### src/rtl/fetch_stage.sv
// Instruction-fetch front end: owns the PC, drives a one-cycle-latency
// synchronous instruction memory, buffers returned words in a small skid FIFO
// and presents a valid-qualified instruction with its PC to decode.
// Branch redirects flush the FIFO and drop any response still in flight.
module fetch_stage #(
  parameter int                  PC_WIDTH   = 32,
  parameter int                  INST_WIDTH = 32,
  parameter logic [PC_WIDTH-1:0] RESET_PC   = '0,
  parameter int                  DEPTH      = 2
) (
  input  logic                  clk,
  input  logic                  rst,
  output logic [PC_WIDTH-1:0]   imem_addr,
  output logic                  imem_req,
  input  logic [INST_WIDTH-1:0] imem_data,
  input  logic                  redirect,
  input  logic [PC_WIDTH-1:0]   redirect_target,
  input  logic                  stall,
  output logic                  inst_valid,
  output logic [INST_WIDTH-1:0] inst,
  output logic [PC_WIDTH-1:0]   inst_pc
);

  // One buffered instruction together with the address it was fetched from.
  typedef struct packed {
    logic [INST_WIDTH-1:0] inst;
    logic [PC_WIDTH-1:0]   pc;
  } entry_t;

  // Count spans 0..DEPTH; occupancy adds the in-flight request on top of that.
  localparam int CW = $clog2(DEPTH + 1);
  localparam int AW = $clog2(DEPTH);
  localparam int OW = CW + 1;

  logic [PC_WIDTH-1:0] pc_q;
  logic                infl_q;
  logic [PC_WIDTH-1:0] infl_pc_q;

  // Entry 0 is always the head; later entries shift down on a pop.
  entry_t              fifo_q [DEPTH];
  logic [CW-1:0]       count_q;

  logic                pop;
  logic                push;
  logic [OW-1:0]       occupancy;
  logic [AW-1:0]       push_idx;

  // Handshake decode: consume, capture and issue decisions for this cycle.
  // NOTE: every output of this block is assigned unconditionally at the top,
  // so no path through it can leave a value unassigned and infer a latch.
  always_comb begin
    inst_valid = (count_q != '0);
    pop        = inst_valid & ~stall;
    push       = infl_q & ~redirect;
    // A request issued now lands in the FIFO next cycle, so it is only safe
    // if the slots already promised (buffered + in flight - leaving) leave room.
    occupancy  = OW'(count_q) + OW'(infl_q) - OW'(pop);
    imem_req   = ~rst & ~redirect & (occupancy < OW'(DEPTH));
    // After a simultaneous pop the tail moves down by one slot.
    push_idx   = AW'(count_q - CW'(pop));
  end

  assign imem_addr = pc_q;
  assign inst      = fifo_q[0].inst;
  assign inst_pc   = fifo_q[0].pc;

  // Program counter and the single outstanding memory request.
  // NOTE: state registers use non-blocking assignments so every flop samples
  // the pre-edge values of its peers, independent of statement order.
  always_ff @(posedge clk) begin
    if (rst) begin
      pc_q      <= RESET_PC;
      infl_q    <= 1'b0;
      infl_pc_q <= '0;
    end else if (redirect) begin
      pc_q      <= redirect_target;
      infl_q    <= 1'b0;
    end else if (imem_req) begin
      pc_q      <= pc_q + PC_WIDTH'(1);
      infl_q    <= 1'b1;
      infl_pc_q <= pc_q;
    end else begin
      infl_q    <= 1'b0;
    end
  end

  // Skid FIFO: shift on pop, append the returning word at the tail.
  // NOTE: the storage is reset because the head entry drives inst/inst_pc
  // directly and those outputs must read as zero out of reset.
  always_ff @(posedge clk) begin
    if (rst) begin
      count_q <= '0;
      for (int i = 0; i < DEPTH; i++) begin
        fifo_q[i] <= '0;
      end
    end else if (redirect) begin
      // Entries are left in place so the outputs simply hold while invalid.
      count_q <= '0;
    end else begin
      // Popping the last entry leaves the head untouched, so inst/inst_pc
      // keep their last value while the FIFO is empty.
      if (pop) begin
        for (int i = 0; i < DEPTH - 1; i++) begin
          if (i + 1 < int'(count_q)) begin
            fifo_q[i] <= fifo_q[i + 1];
          end
        end
      end
      if (push) begin
        fifo_q[push_idx] <= '{inst: imem_data, pc: infl_pc_q};
      end
      case ({push, pop})
        2'b10:   count_q <= count_q + CW'(1);
        2'b01:   count_q <= count_q - CW'(1);
        default: count_q <= count_q;
      endcase
    end
  end

endmodule

### config.mk
export PLATFORM = asap7
export DESIGN_NAME = fetch_stage
export DESIGN_NICKNAME = d
export VERILOG_FILES = /design/src/rtl/fetch_stage.sv
export SDC_FILE = /design/constraint.sdc
export NUM_CORES = 1
export LEC_CHECK = 0
export BUFFER_PORTS_ARGS = -buffer_cell BUFx2_ASAP7_75t_R
export CORE_MARGIN = 1
export CORE_UTILIZATION = 50
export CORNER = BC
export DETAILED_ROUTE_END_ITERATION = 16
export MAX_ROUTING_LAYER = M5
export PLACE_DENSITY = 0.73
export SYNTH_ARGS = -nofsm -noshare
export SYNTH_HDL_FRONTEND = slang
export SYNTH_SLANG_ARGS = --single-unit
### constraint.sdc
# times in ps, capacitances in fF
create_clock -name clk -period 450 [get_ports clk]
set_clock_uncertainty 15 [all_clocks]
set_input_delay 90 -clock clk [delete_from_list [all_inputs] [get_ports clk]]
set_output_delay 90 -clock clk [all_outputs]
set_load 5 [all_outputs]
==> results of run 1 <==
[power by group through the flow]
stage / Clock, mW / Sequential [mW] / Combinational, mW
2_1_floorplan: 0 / 0.768 / 0.213
3_3_place_gp: 0 / 0.777 / 0.270
3_5_place_dp: 0 / 0.777 / 0.271
4_1_cts: 0.581 / 0.756 / 0.272
5_1_grt: 0.601 / 0.757 / 0.282
6_report: 0.577 / 0.755 / 0.271
[layout by cell type (no fill, tap or decap), drive strengths merged, types with 3 or more instances in the layout]
cell / netlist / layout
BUF: 87 / 201
DFFHQN: 195 / 195
INV: 141 / 146
OA211: 101 / 101
AOI21: 99 / 99
OA21: 79 / 79
OR3: 77 / 77
OAI21: 40 / 40
NAND2: 37 / 37
NOR2: 24 / 24
AO32: 19 / 19
OR4: 17 / 17
AO21: 15 / 15
AND2: 14 / 14
AO22: 11 / 11
CKINVDC: 0 / 8
OR5: 7 / 7
XNOR2: 7 / 7
AOI211: 6 / 6
AND3: 6 / 6
OR2: 5 / 5
AO221: 4 / 4
NOR3: 3 / 3
AO31: 3 / 3
[kinds of logic (layout without fill, tap and decap cells)]
family | count (synthesis) | count (layout)
compound gates | 384 | 384
buf+inv | 228 | 355
flops | 195 | 195
simple gates | 192 | 192
xor+xnor | 7 | 7
[metrics by stage]
stage          cells  hold WS [ps]
2_1_floorplan   1006          20.1
3_3_place_gp    1221          21.1
3_5_place_dp    1221          21.4
4_1_cts         1253          21.1
5_1_grt         1253          16.9
6_report        1253          20.1
[critical path, stage by stage, from the launching register on]
cell	delay (ps)
DFFHQNx1	57
AO21x1	29
AOI22x1	15
INVx1	13
BUFx2	22
[metal layers]
layer  vias up  global-route usage (%)
M1        3728                       -
M2        5218                    25.0
M3         547                    19.5
M4         132                    2.43
M5           0                    3.14
M6           0                       -
M7           -                       -
[sequential cells by signal, summed over array words and instances, names as in the netlist]
signal     cells
infl_q         1
fifo_q       128
infl_pc_q     32
imem_addr     32
count_q        2
[final timing paths]
| path | cells past startpoint | endpoint | slack (ps) |
|---|---|---|---|
| hold / removal | 1 | fifo_q[1][28]$_SDFFCE_PN0P_ | 20 |
| hold reg to reg | 1 | fifo_q[1][28]$_SDFFCE_PN0P_ | 20 |
| setup / recovery | 4 | imem_req | 142 |
| setup reg to reg | 6 | fifo_q[0][31]$_DFFE_PP_ | 158 |
[cell type report]
cell class	count	area, um2	area share [%]
sequential	195	56.9	37.6
tap	120	3.50	2.32
timing repair buffer	182	13.9	9.19
clock inverter	13	3.30	2.18
multi-input combinational	583	63.4	42.0
inverter	141	6.17	4.08
clock buffer	19	3.92	2.60
==> metrics.md, run 1 <==
| Metric | Value |
|---|---|
| Share of cells above drive strength 1 | 37.6% |
| Largest family of logic cells by synthesized area | compound AO/OA/AOI/OAI gates |
| Layout Nets | 1,188 |
| Min cycle time layout | 308 ps |
| Logic pwr share | 16.9% |
| GPL Wtd Cong | 0.656 |
| Hold Path Origin | infl_pc_q[28]$_SDFFE_PP0P_ |
| Leakage | 89.1 nW |
| Max cap viols | 0 |
| GRT Util Overall | 13.3% |
| CTS Buf Count | 17 |
| Pin count of the biggest net entering global routing | 77 |
| Setup slack at placement | 131 ps |
| GRT overflow | 0 |
| Root buf cell | BUFx4 |
| VDD IR max | 0.00361 V |
| Tightest Pin Transition | 189 ps |
| WL per Instance | 2.29 um |
| # fillers | 1,384 |
| Die X | 18.3 um |
| Critical path data arrival time | 203 ps |
| Status | completed |
| Count of final setup violators | 0 |
| Vias | 9,625 |
| NetSw | 0.495 mW |
| Pwr/cell area | 10,600 mW/mm2 |
| TNS Setup | 0 ps |
| Reg-to-reg startpoint | count_q[1]$_SDFFE_PP0P_ |
| Final WL | 2870 um |
| Max-slew violations | 0 |
| Yosys cell types | 33 |
| P&R area growth vs syn | 13.6% |
| Initial Util | 50.5% |
| Clock Power Share | 36.0% |
| Antenna Diode Count | 0 |
| Fin area | 151 um2 |
| DR WL M3 | 1360 um |
| Sequential area share after synthesis | 42.7% |
| Cts repair resizes | 0 |
| I/O Buffers | 165 |
| CTS tree | done |
| Yosys top cell by area | DFFHQNx1 |
| Syn_area_per_cell | 0.132 um2 |
| Post-synthesis simple-gate area fraction | 13.2% |
| Crit end category | output pin |
| Worst Hold Class | reg -> reg |
| Die height | 18.3 um |
| M2 Wirelength | 1160 um |
| Clk slew on worst S/H paths | 15 ps |
| Worst rel slew slack | 40.8% |
| Critical Path RT | 345 ps |
| Count leader, synth | DFFHQNx1 |
| Clock Latency Late Sink | 66 ps |
| Mapped Nets | 1,074 |
| CP Max Fanout | 7 |
| Final core utilization | 57.4% |
| Routed wl M4 | 230 um |
| CP Launch Type | flip-flop |
| H-tree depth | 4 |
| Synth top area share | 42.7% |
| Vias per std cell | 7.68 |
| Asr flop ratio synth | 0% |
| Synth Register Bits | 195 |
| Core Area | 263 um2 |
| Synth Instances | 1,006 |
| Sequential power share | 47.1% |
| DRC marker count from the first detailed-route iteration | 259 |
| Setup ws final | 142 ps |
| Antenna Nets Post-Route | 0 |
| Setup bufs post-CTS | 0 |
| Adder-Cell Fraction of Synth Area | 0% |
| Int Pwr | 1.11 mW |
| Post-CTS Hold Fix Bufs | 0 |
| Area share of xor/xnor cells in the synthesized design | 0.888% |
| Final Power | 1.60 mW |
| Area post-placement | 144 um2 |
| Area of the mapped netlist | 133 um2 |
| 1st-pass router iterations | 6 |
| Setup CP Type | reg -> out |
| Peak Freq | 3250 MHz |
| Synth cell count leaders | 195 x DFFHQNx1, 141 x INVx1, 101 x OA211x2, 99 x AOI21x1, 83 x BUFx2 |
| Highest routed layer | M5 |
| Number of global-route vias before repair | 8,768 |
| First-pass GRT wire length | 4530 um |
| DRC Markers | 0 |
| Final period util | 68.4% |
| Switching Share | 30.9% |
| Critical path startpoint | count_q[1]$_SDFFE_PP0P_ |
| Top Ports | 166 |
| Unrepaired setup endpoints after global routing | false |
| Largest cells by area after synthesis | DFFHQNx1 43%, OA211x2 8.9%, AOI21x1 8.7%, OA21x2 6.1%, OR3x1 5.1% |
| Rows | 60 |
| Synthesis Warnings | 1 |
| Clock Tree Buf Depth | 2 |
| Ys flop type | DFFHQNx1 |
| Post-synthesis compound-gate area fraction | 33.6% |
| Clk sinks | 195 |
| Final HPWL DP | 1940 um |
| Die area | 335 um2 |
| Count of final hold-check violations | 0 |
(Power assumes the default switching activity.)
==> run 2: changes to the inputs <==
--- a/config.mk
+++ b/config.mk
@@ -11,7 +11,7 @@
 export CORNER = BC
 export DETAILED_ROUTE_END_ITERATION = 16
 export MAX_ROUTING_LAYER = M5
-export PLACE_DENSITY = 0.73
+export PLACE_DENSITY = 0.76
 export SYNTH_ARGS = -nofsm -noshare
 export SYNTH_HDL_FRONTEND = slang
 export SYNTH_SLANG_ARGS = --single-unit
==> constraint.sdc (replaced) <==
# times in ps, capacitances in fF
create_clock -name clk -period 270 [get_ports clk]
set_clock_uncertainty 15 [all_clocks]
set_input_delay 54 -clock clk [delete_from_list [all_inputs] [get_ports clk]]
set_output_delay 54 -clock clk [all_outputs]
set_load 5 [all_outputs]
==> metrics.md, run 2 (synthesized netlist as in run 1, its figures left out) <==
| Metric | Value |
|---|---|
| Status | completed |
| Leakage | 97.0 nW |
| GRT Util Overall | 13.7% |
| Final HPWL DP | 1980 um |
| DRC marker count from the first detailed-route iteration | 313 |
| Crit end category | output pin |
| Clock Tree Buf Depth | 2 |
| CTS Buf Count | 17 |
| Worst Hold Class | in -> reg |
| Max-slew violations | 0 |
| Hold WS | 2.19 ps |
| Tightest Pin Transition | 89.4 ps |
| Root buf cell | BUFx4 |
| Reg-to-reg startpoint | imem_addr[8]$_SDFFE_PP0P_ |
| Final WL | 2980 um |
| P&R area growth vs syn | 20.1% |
| Max reg flops | 128 |
| DRC Markers | 0 |
| Worst rel slew slack | 72.1% |
| Initial Util | 50.5% |
| CTS tree | done |
| WL per Instance | 2.18 um |
| Hold path endpoint | imem_addr[4]$_SDFFE_PP0P_ |
| VDD IR max | 0.00579 V |
| Critical path data arrival time | 191 ps |
| Layout Nets | 1,305 |
| R2R Setup Slk | 31 ps |
| Top reg by flops | fifo_q |
| Share of cells above drive strength 1 | 43.8% |
| Antenna Nets Post-Route | 0 |
| Commonest non-fill, non-tap cell in the layout | BUFx2 |
| Vias | 10,275 |
| Pin count of the biggest net entering global routing | 71 |
| Pwr/cell area | 16,800 mW/mm2 |
| Peak Freq | 3840 MHz |
| Setup ws final | 9.71 ps |
| Clk sinks | 195 |
| Die X | 18.3 um |
| Critical Path RT | 201 ps |
| Min cycle time layout | 260 ps |
| H-tree depth | 4 |
| Fin area | 160 um2 |
| Die height | 18.3 um |
| Hold Path Stages | 3 |
| Setup CP Type | reg -> out |
| Clock Latency Late Sink | 65 ps |
| Clk slew on worst S/H paths | 16 ps |
| Core Area | 263 um2 |
| Area post-placement | 146 um2 |
| Final period util | 96.4% |
| Count of final hold-check violations | 0 |
| Count of final setup violators | 0 |
| TNS Setup | 0 ps |
| CP Launch Type | flip-flop |
| Most frequent cells in the layout | 255 x BUFx2, 192 x DFFHQNx1, 140 x INVx1, 101 x OA211x2, 99 x AOI21x1 |
| Worst r2r path cells | 6 |
| 1st-pass router iterations | 4 |
| Top Ports | 166 |
| Die area | 335 um2 |
| CP Max Fanout | 4 |
| Number of global-route vias before repair | 9,500 |
| Vias per std cell | 7.50 |
| Max cap viols | 0 |
| RR Endpoint | imem_addr[20]$_SDFFE_PP0P_ |
| Unrepaired setup endpoints after global routing | false |
| Hold Path Origin | redirect_target[4] |
| I/O Buffers | 165 |
| Setup slack at placement | 13.7 ps |
| First-pass GRT wire length | 4720 um |
| Antenna Diode Count | 0 |
| GRT overflow | 0 |
| Rows | 60 |
| GPL Wtd Cong | 0.589 |
run 2: cell types whose count changed in the layout (fill, tap and decap cells not counted), sizes merged:
cell     previous run  this run
BUF               201       320
CKINVDC             8         3
INV               146       149
run 2: repair_timing:
action,4_1_cts,5_1_grt
setup endpoints to repair,1,1
setup buffers,5,0
pin swaps,0,1
endpoints found under the hold margin,70,22
resized for setup,4,2
hold buffers,70,22
run 2: where the power goes:
group / internal [mW] / switching [mW]
registers: 1.19 / 0.0708
clock network: 0.463 / 0.463
logic: 0.229 / 0.269
total: 1.88 / 0.802
run 2: critical path, stage by stage (launching register included):
cell	delay, ps
DFFHQNx2	47
AO21x2	25
AOI22x1	19
INVx2	13
BUFx3	20
run 2: area by class of cell:
cell class                 instances  area (um2)
clock inverter                    11        1.90
tap                              120        3.50
clock buffer                      21        4.16
timing repair buffer             299        23.7
inverter                         141        6.18
sequential                       195        56.9
multi-input combinational        583        63.5
fill                            1331         104
run 2: metal layers:
metal	part of all wire (%)	global-route usage (%)	wire length (um)	vias to the layer above
M1	-	-	-	3962
M2	39	25.5	1160	5510
M3	49	21.0	1460	682
M4	8.8	2.14	263	121
M5	3.4	2.87	101	0
M6	0	-	0	0
M7	0	-	0	-
run 2: worst max path at each step:
stage	from	endpoint	slack [ps]	cells after the start
finish	infl_q$_SDFF_PP0_	imem_req	10	4
global route	infl_q$_SDFF_PP0_	imem_req	2	4
CTS	infl_q$_SDFF_PP0_	imem_req	4	4
detailed placement	rst	imem_addr[1]$_SDFFE_PP0P_	14	8
global placement	rst	imem_addr[1]$_SDFFE_PP0P_	16	8
floorplan	redirect	imem_req	7	7
run 2: metrics by stage:
step,power [mW],instances,utilization [%]
2_1_floorplan,1.64,1006,-
3_3_place_gp,1.75,1241,55.6
3_5_place_dp,1.76,1241,55.6
4_1_cts,2.68,1348,60.0
5_1_grt,2.74,1370,60.7
6_report,2.68,1370,60.7
==> run 3: changes to the inputs <==
--- a/config.mk
+++ b/config.mk
@@ -11,7 +11,7 @@
 export CORNER = BC
 export DETAILED_ROUTE_END_ITERATION = 16
 export MAX_ROUTING_LAYER = M5
-export PLACE_DENSITY = 0.76
+export PLACE_DENSITY = 0.73
 export SYNTH_ARGS = -nofsm -noshare
 export SYNTH_HDL_FRONTEND = slang
 export SYNTH_SLANG_ARGS = --single-unit
==> constraint.sdc (replaced) <==
# times in ps, capacitances in fF
create_clock -name clk -period 276 [get_ports clk]
set_clock_uncertainty 15 [all_clocks]
set_input_delay 55.2 -clock clk [delete_from_list [all_inputs] [get_ports clk]]
set_output_delay 55.2 -clock clk [all_outputs]
set_load 5 [all_outputs]
==> metrics.md, run 3 (synthesized netlist as in run 1, its figures left out) <==
| Metric | Value |
|---|---|
| Worst Hold Class | in -> reg |
| GRT overflow | 0 |
| TNS Setup | 0 ps |
| Cell family with most CP delay | flip-flops |
| Clock Latency Late Sink | 64 ps |
| Leakage | 95.3 nW |
| Slowest CP cell | DFFHQNx2 |
| DR WL M3 | 1440 um |
| Hold Path Stages | 4 |
| Max reg flops | 128 |
| Die area | 335 um2 |
| Clk slew on worst S/H paths | 15 ps |
| DRC marker count from the first detailed-route iteration | 315 |
| Hold Path Origin | imem_data[15] |
| DRC Markers | 0 |
| Min cycle time layout | 267 ps |
| 1st-pass router iterations | 4 |
| Pwr/cell area | 16,800 mW/mm2 |
| GRT Util Overall | 13.7% |
| Vias per std cell | 7.58 |
| Tightest Pin Transition | 132 ps |
| Worst r2r path cells | 7 |
| H-tree depth | 4 |
| M2 Wirelength | 1190 um |
| Top reg by flops | fifo_q |
| Core Area | 263 um2 |
| P&R area growth vs syn | 19.0% |
| RR Endpoint | fifo_q[0][23]$_DFFE_PP_ |
| Rows | 60 |
| Layout Nets | 1,281 |
| Root buf cell | BUFx4 |
| Top Ports | 166 |
| GPL Wtd Cong | 0.633 |
| Pin count of the biggest net entering global routing | 77 |
| Max cap viols | 0 |
| Status | completed |
| Number of global-route vias before repair | 9,223 |
| Final core utilization | 60.1% |
| Clk sinks | 195 |
| Largest stage delay, worst path | 50 ps |
| Final WL | 2960 um |
| Antenna Nets Post-Route | 0 |
| I/O Buffers | 165 |
| FF/Latch Area | 56.9 um2 |
| Setup CP Type | reg -> out |
| R2R Setup Slk | 29 ps |
| Final HPWL DP | 2000 um |
| # fillers | 1,347 |
| Count of final hold-check violations | 0 |
| Multi-input logic area | 63.5 um2 |
| Vias | 10,204 |
| Peak Freq | 3740 MHz |
| First-pass GRT wire length | 4700 um |
| CTS tree | done |
| Reg-to-reg startpoint | count_q[1]$_SDFFE_PP0P_ |
| Count of final setup violators | 0 |
| Commonest non-fill, non-tap cell in the layout | BUFx2 |
| Most frequent cells in the layout | 243 x BUFx2, 192 x DFFHQNx1, 141 x INVx1, 101 x OA211x2, 99 x AOI21x1 |
| Worst rel slew slack | 58.7% |
| Worst Path Buf+Inv | 2 |
| CP Launch Type | flip-flop |
| Unrepaired setup endpoints after global routing | false |
| Crit end category | output pin |
| Critical Path RT | 206 ps |
| Final period util | 96.9% |
| CTS Buf Count | 17 |
| Hold path endpoint | fifo_q[0][47]$_DFFE_PP_ |
| Antenna Diode Count | 0 |
| Critical-path cell list | AO21x2, AOI22x1, INVx1, BUFx2 |
| CP Max Fanout | 6 |
| Initial Util | 50.5% |
| Setup slack at placement | 13.6 ps |
| Setup ws final | 8.58 ps |
| Share of cells above drive strength 1 | 42.7% |
| Clock Tree Buf Depth | 2 |
| VDD IR max | 0.00606 V |
| Die X | 18.3 um |
| Critical path data arrival time | 197 ps |
| Max-slew violations | 0 |
| Routed wl M4 | 243 um |
| WL per Instance | 2.20 um |
| Die height | 18.3 um |
[run 3: cell count changes in the layout (fill, tap and decap cells not counted)]
cell / change
BUFx2: -12
BUFx3: -9
BUFx4f: -3
BUFx6f: -1
CKINVDCx10: +1
CKINVDCx5p33: +2
CKINVDCx6p67: -1
CKINVDCx8: +1
INVx1: +1
INVx2: -1
INVx6: -2
[run 3: worst register-to-register path, delay by kind of cell, from the launching register on]
| kind | cells | stage delay (ps) |
|---|---|---|
| simple gates | 3 | 58 |
| buf+inv | 2 | 42 |
| flops | 1 | 46 |
| compound gates | 2 | 76 |
[run 3: layout make-up]
cell class	count	share of cell area (%)
Timing Repair Buffer	275	13.5
Multi-Input combinational cell	583	40.1
Sequential cell	195	35.9
Clock buffer	20	2.73
Clock inverter	12	1.66
Tap cell	120	2.21
Inverter	141	3.90
[run 3: what timing repair did]
item	CTS	global route
setup buffers	0	2
cloned	0	0
gates resized for setup	2	2
hold endpoints to repair	69	17
hold buffers	61	17
setup endpoints to repair	1	1
[run 3: stage by stage]
step / cells / power, mW / instance area [um2] / hold slack (ps)
after detailed placement: 1234 / 1.71 / 145 / 21.6
after global placement: 1234 / 1.71 / 145 / 21.2
after global routing: 1346 / 2.72 / 158 / 0.0112
final: 1346 / 2.66 / 158 / 1.76
after CTS: 1327 / 2.66 / 157 / 0.0786
after floorplan: 1006 / 1.60 / 133 / 20.1
[run 3: worst max path at each step]
| stage | end | slack, ps | start | cells after the start |
|---|---|---|---|---|
| floorplan | imem_req | 11 | redirect | 7 |
| global placement | imem_addr[19]$_SDFFE_PP0P_ | 15 | rst | 7 |
| detailed placement | imem_addr[25]$_SDFFE_PP0P_ | 14 | rst | 7 |
| CTS | imem_req | 1 | count_q[1]$_SDFFE_PP0P_ | 4 |
| global route | imem_req | 1 | infl_q$_SDFF_PP0_ | 4 |
| finish | imem_req | 9 | infl_q$_SDFF_PP0_ | 4 |
[run 3: power breakdown]
part	internal, mW	leakage [nW]	switching (mW)
Combinational	0.214	58.0	0.256
Sequential	1.16	31.9	0.0719
Clock	0.486	5.43	0.469
[run 3: routing by layer]
metal | GRT usage (%) | share of wire, %
M3 | 20.7 | 49
M4 | 2.34 | 8.2
M2 | 25.8 | 40
M7 | - | 0
M6 | - | 0
M5 | 2.69 | 3.1
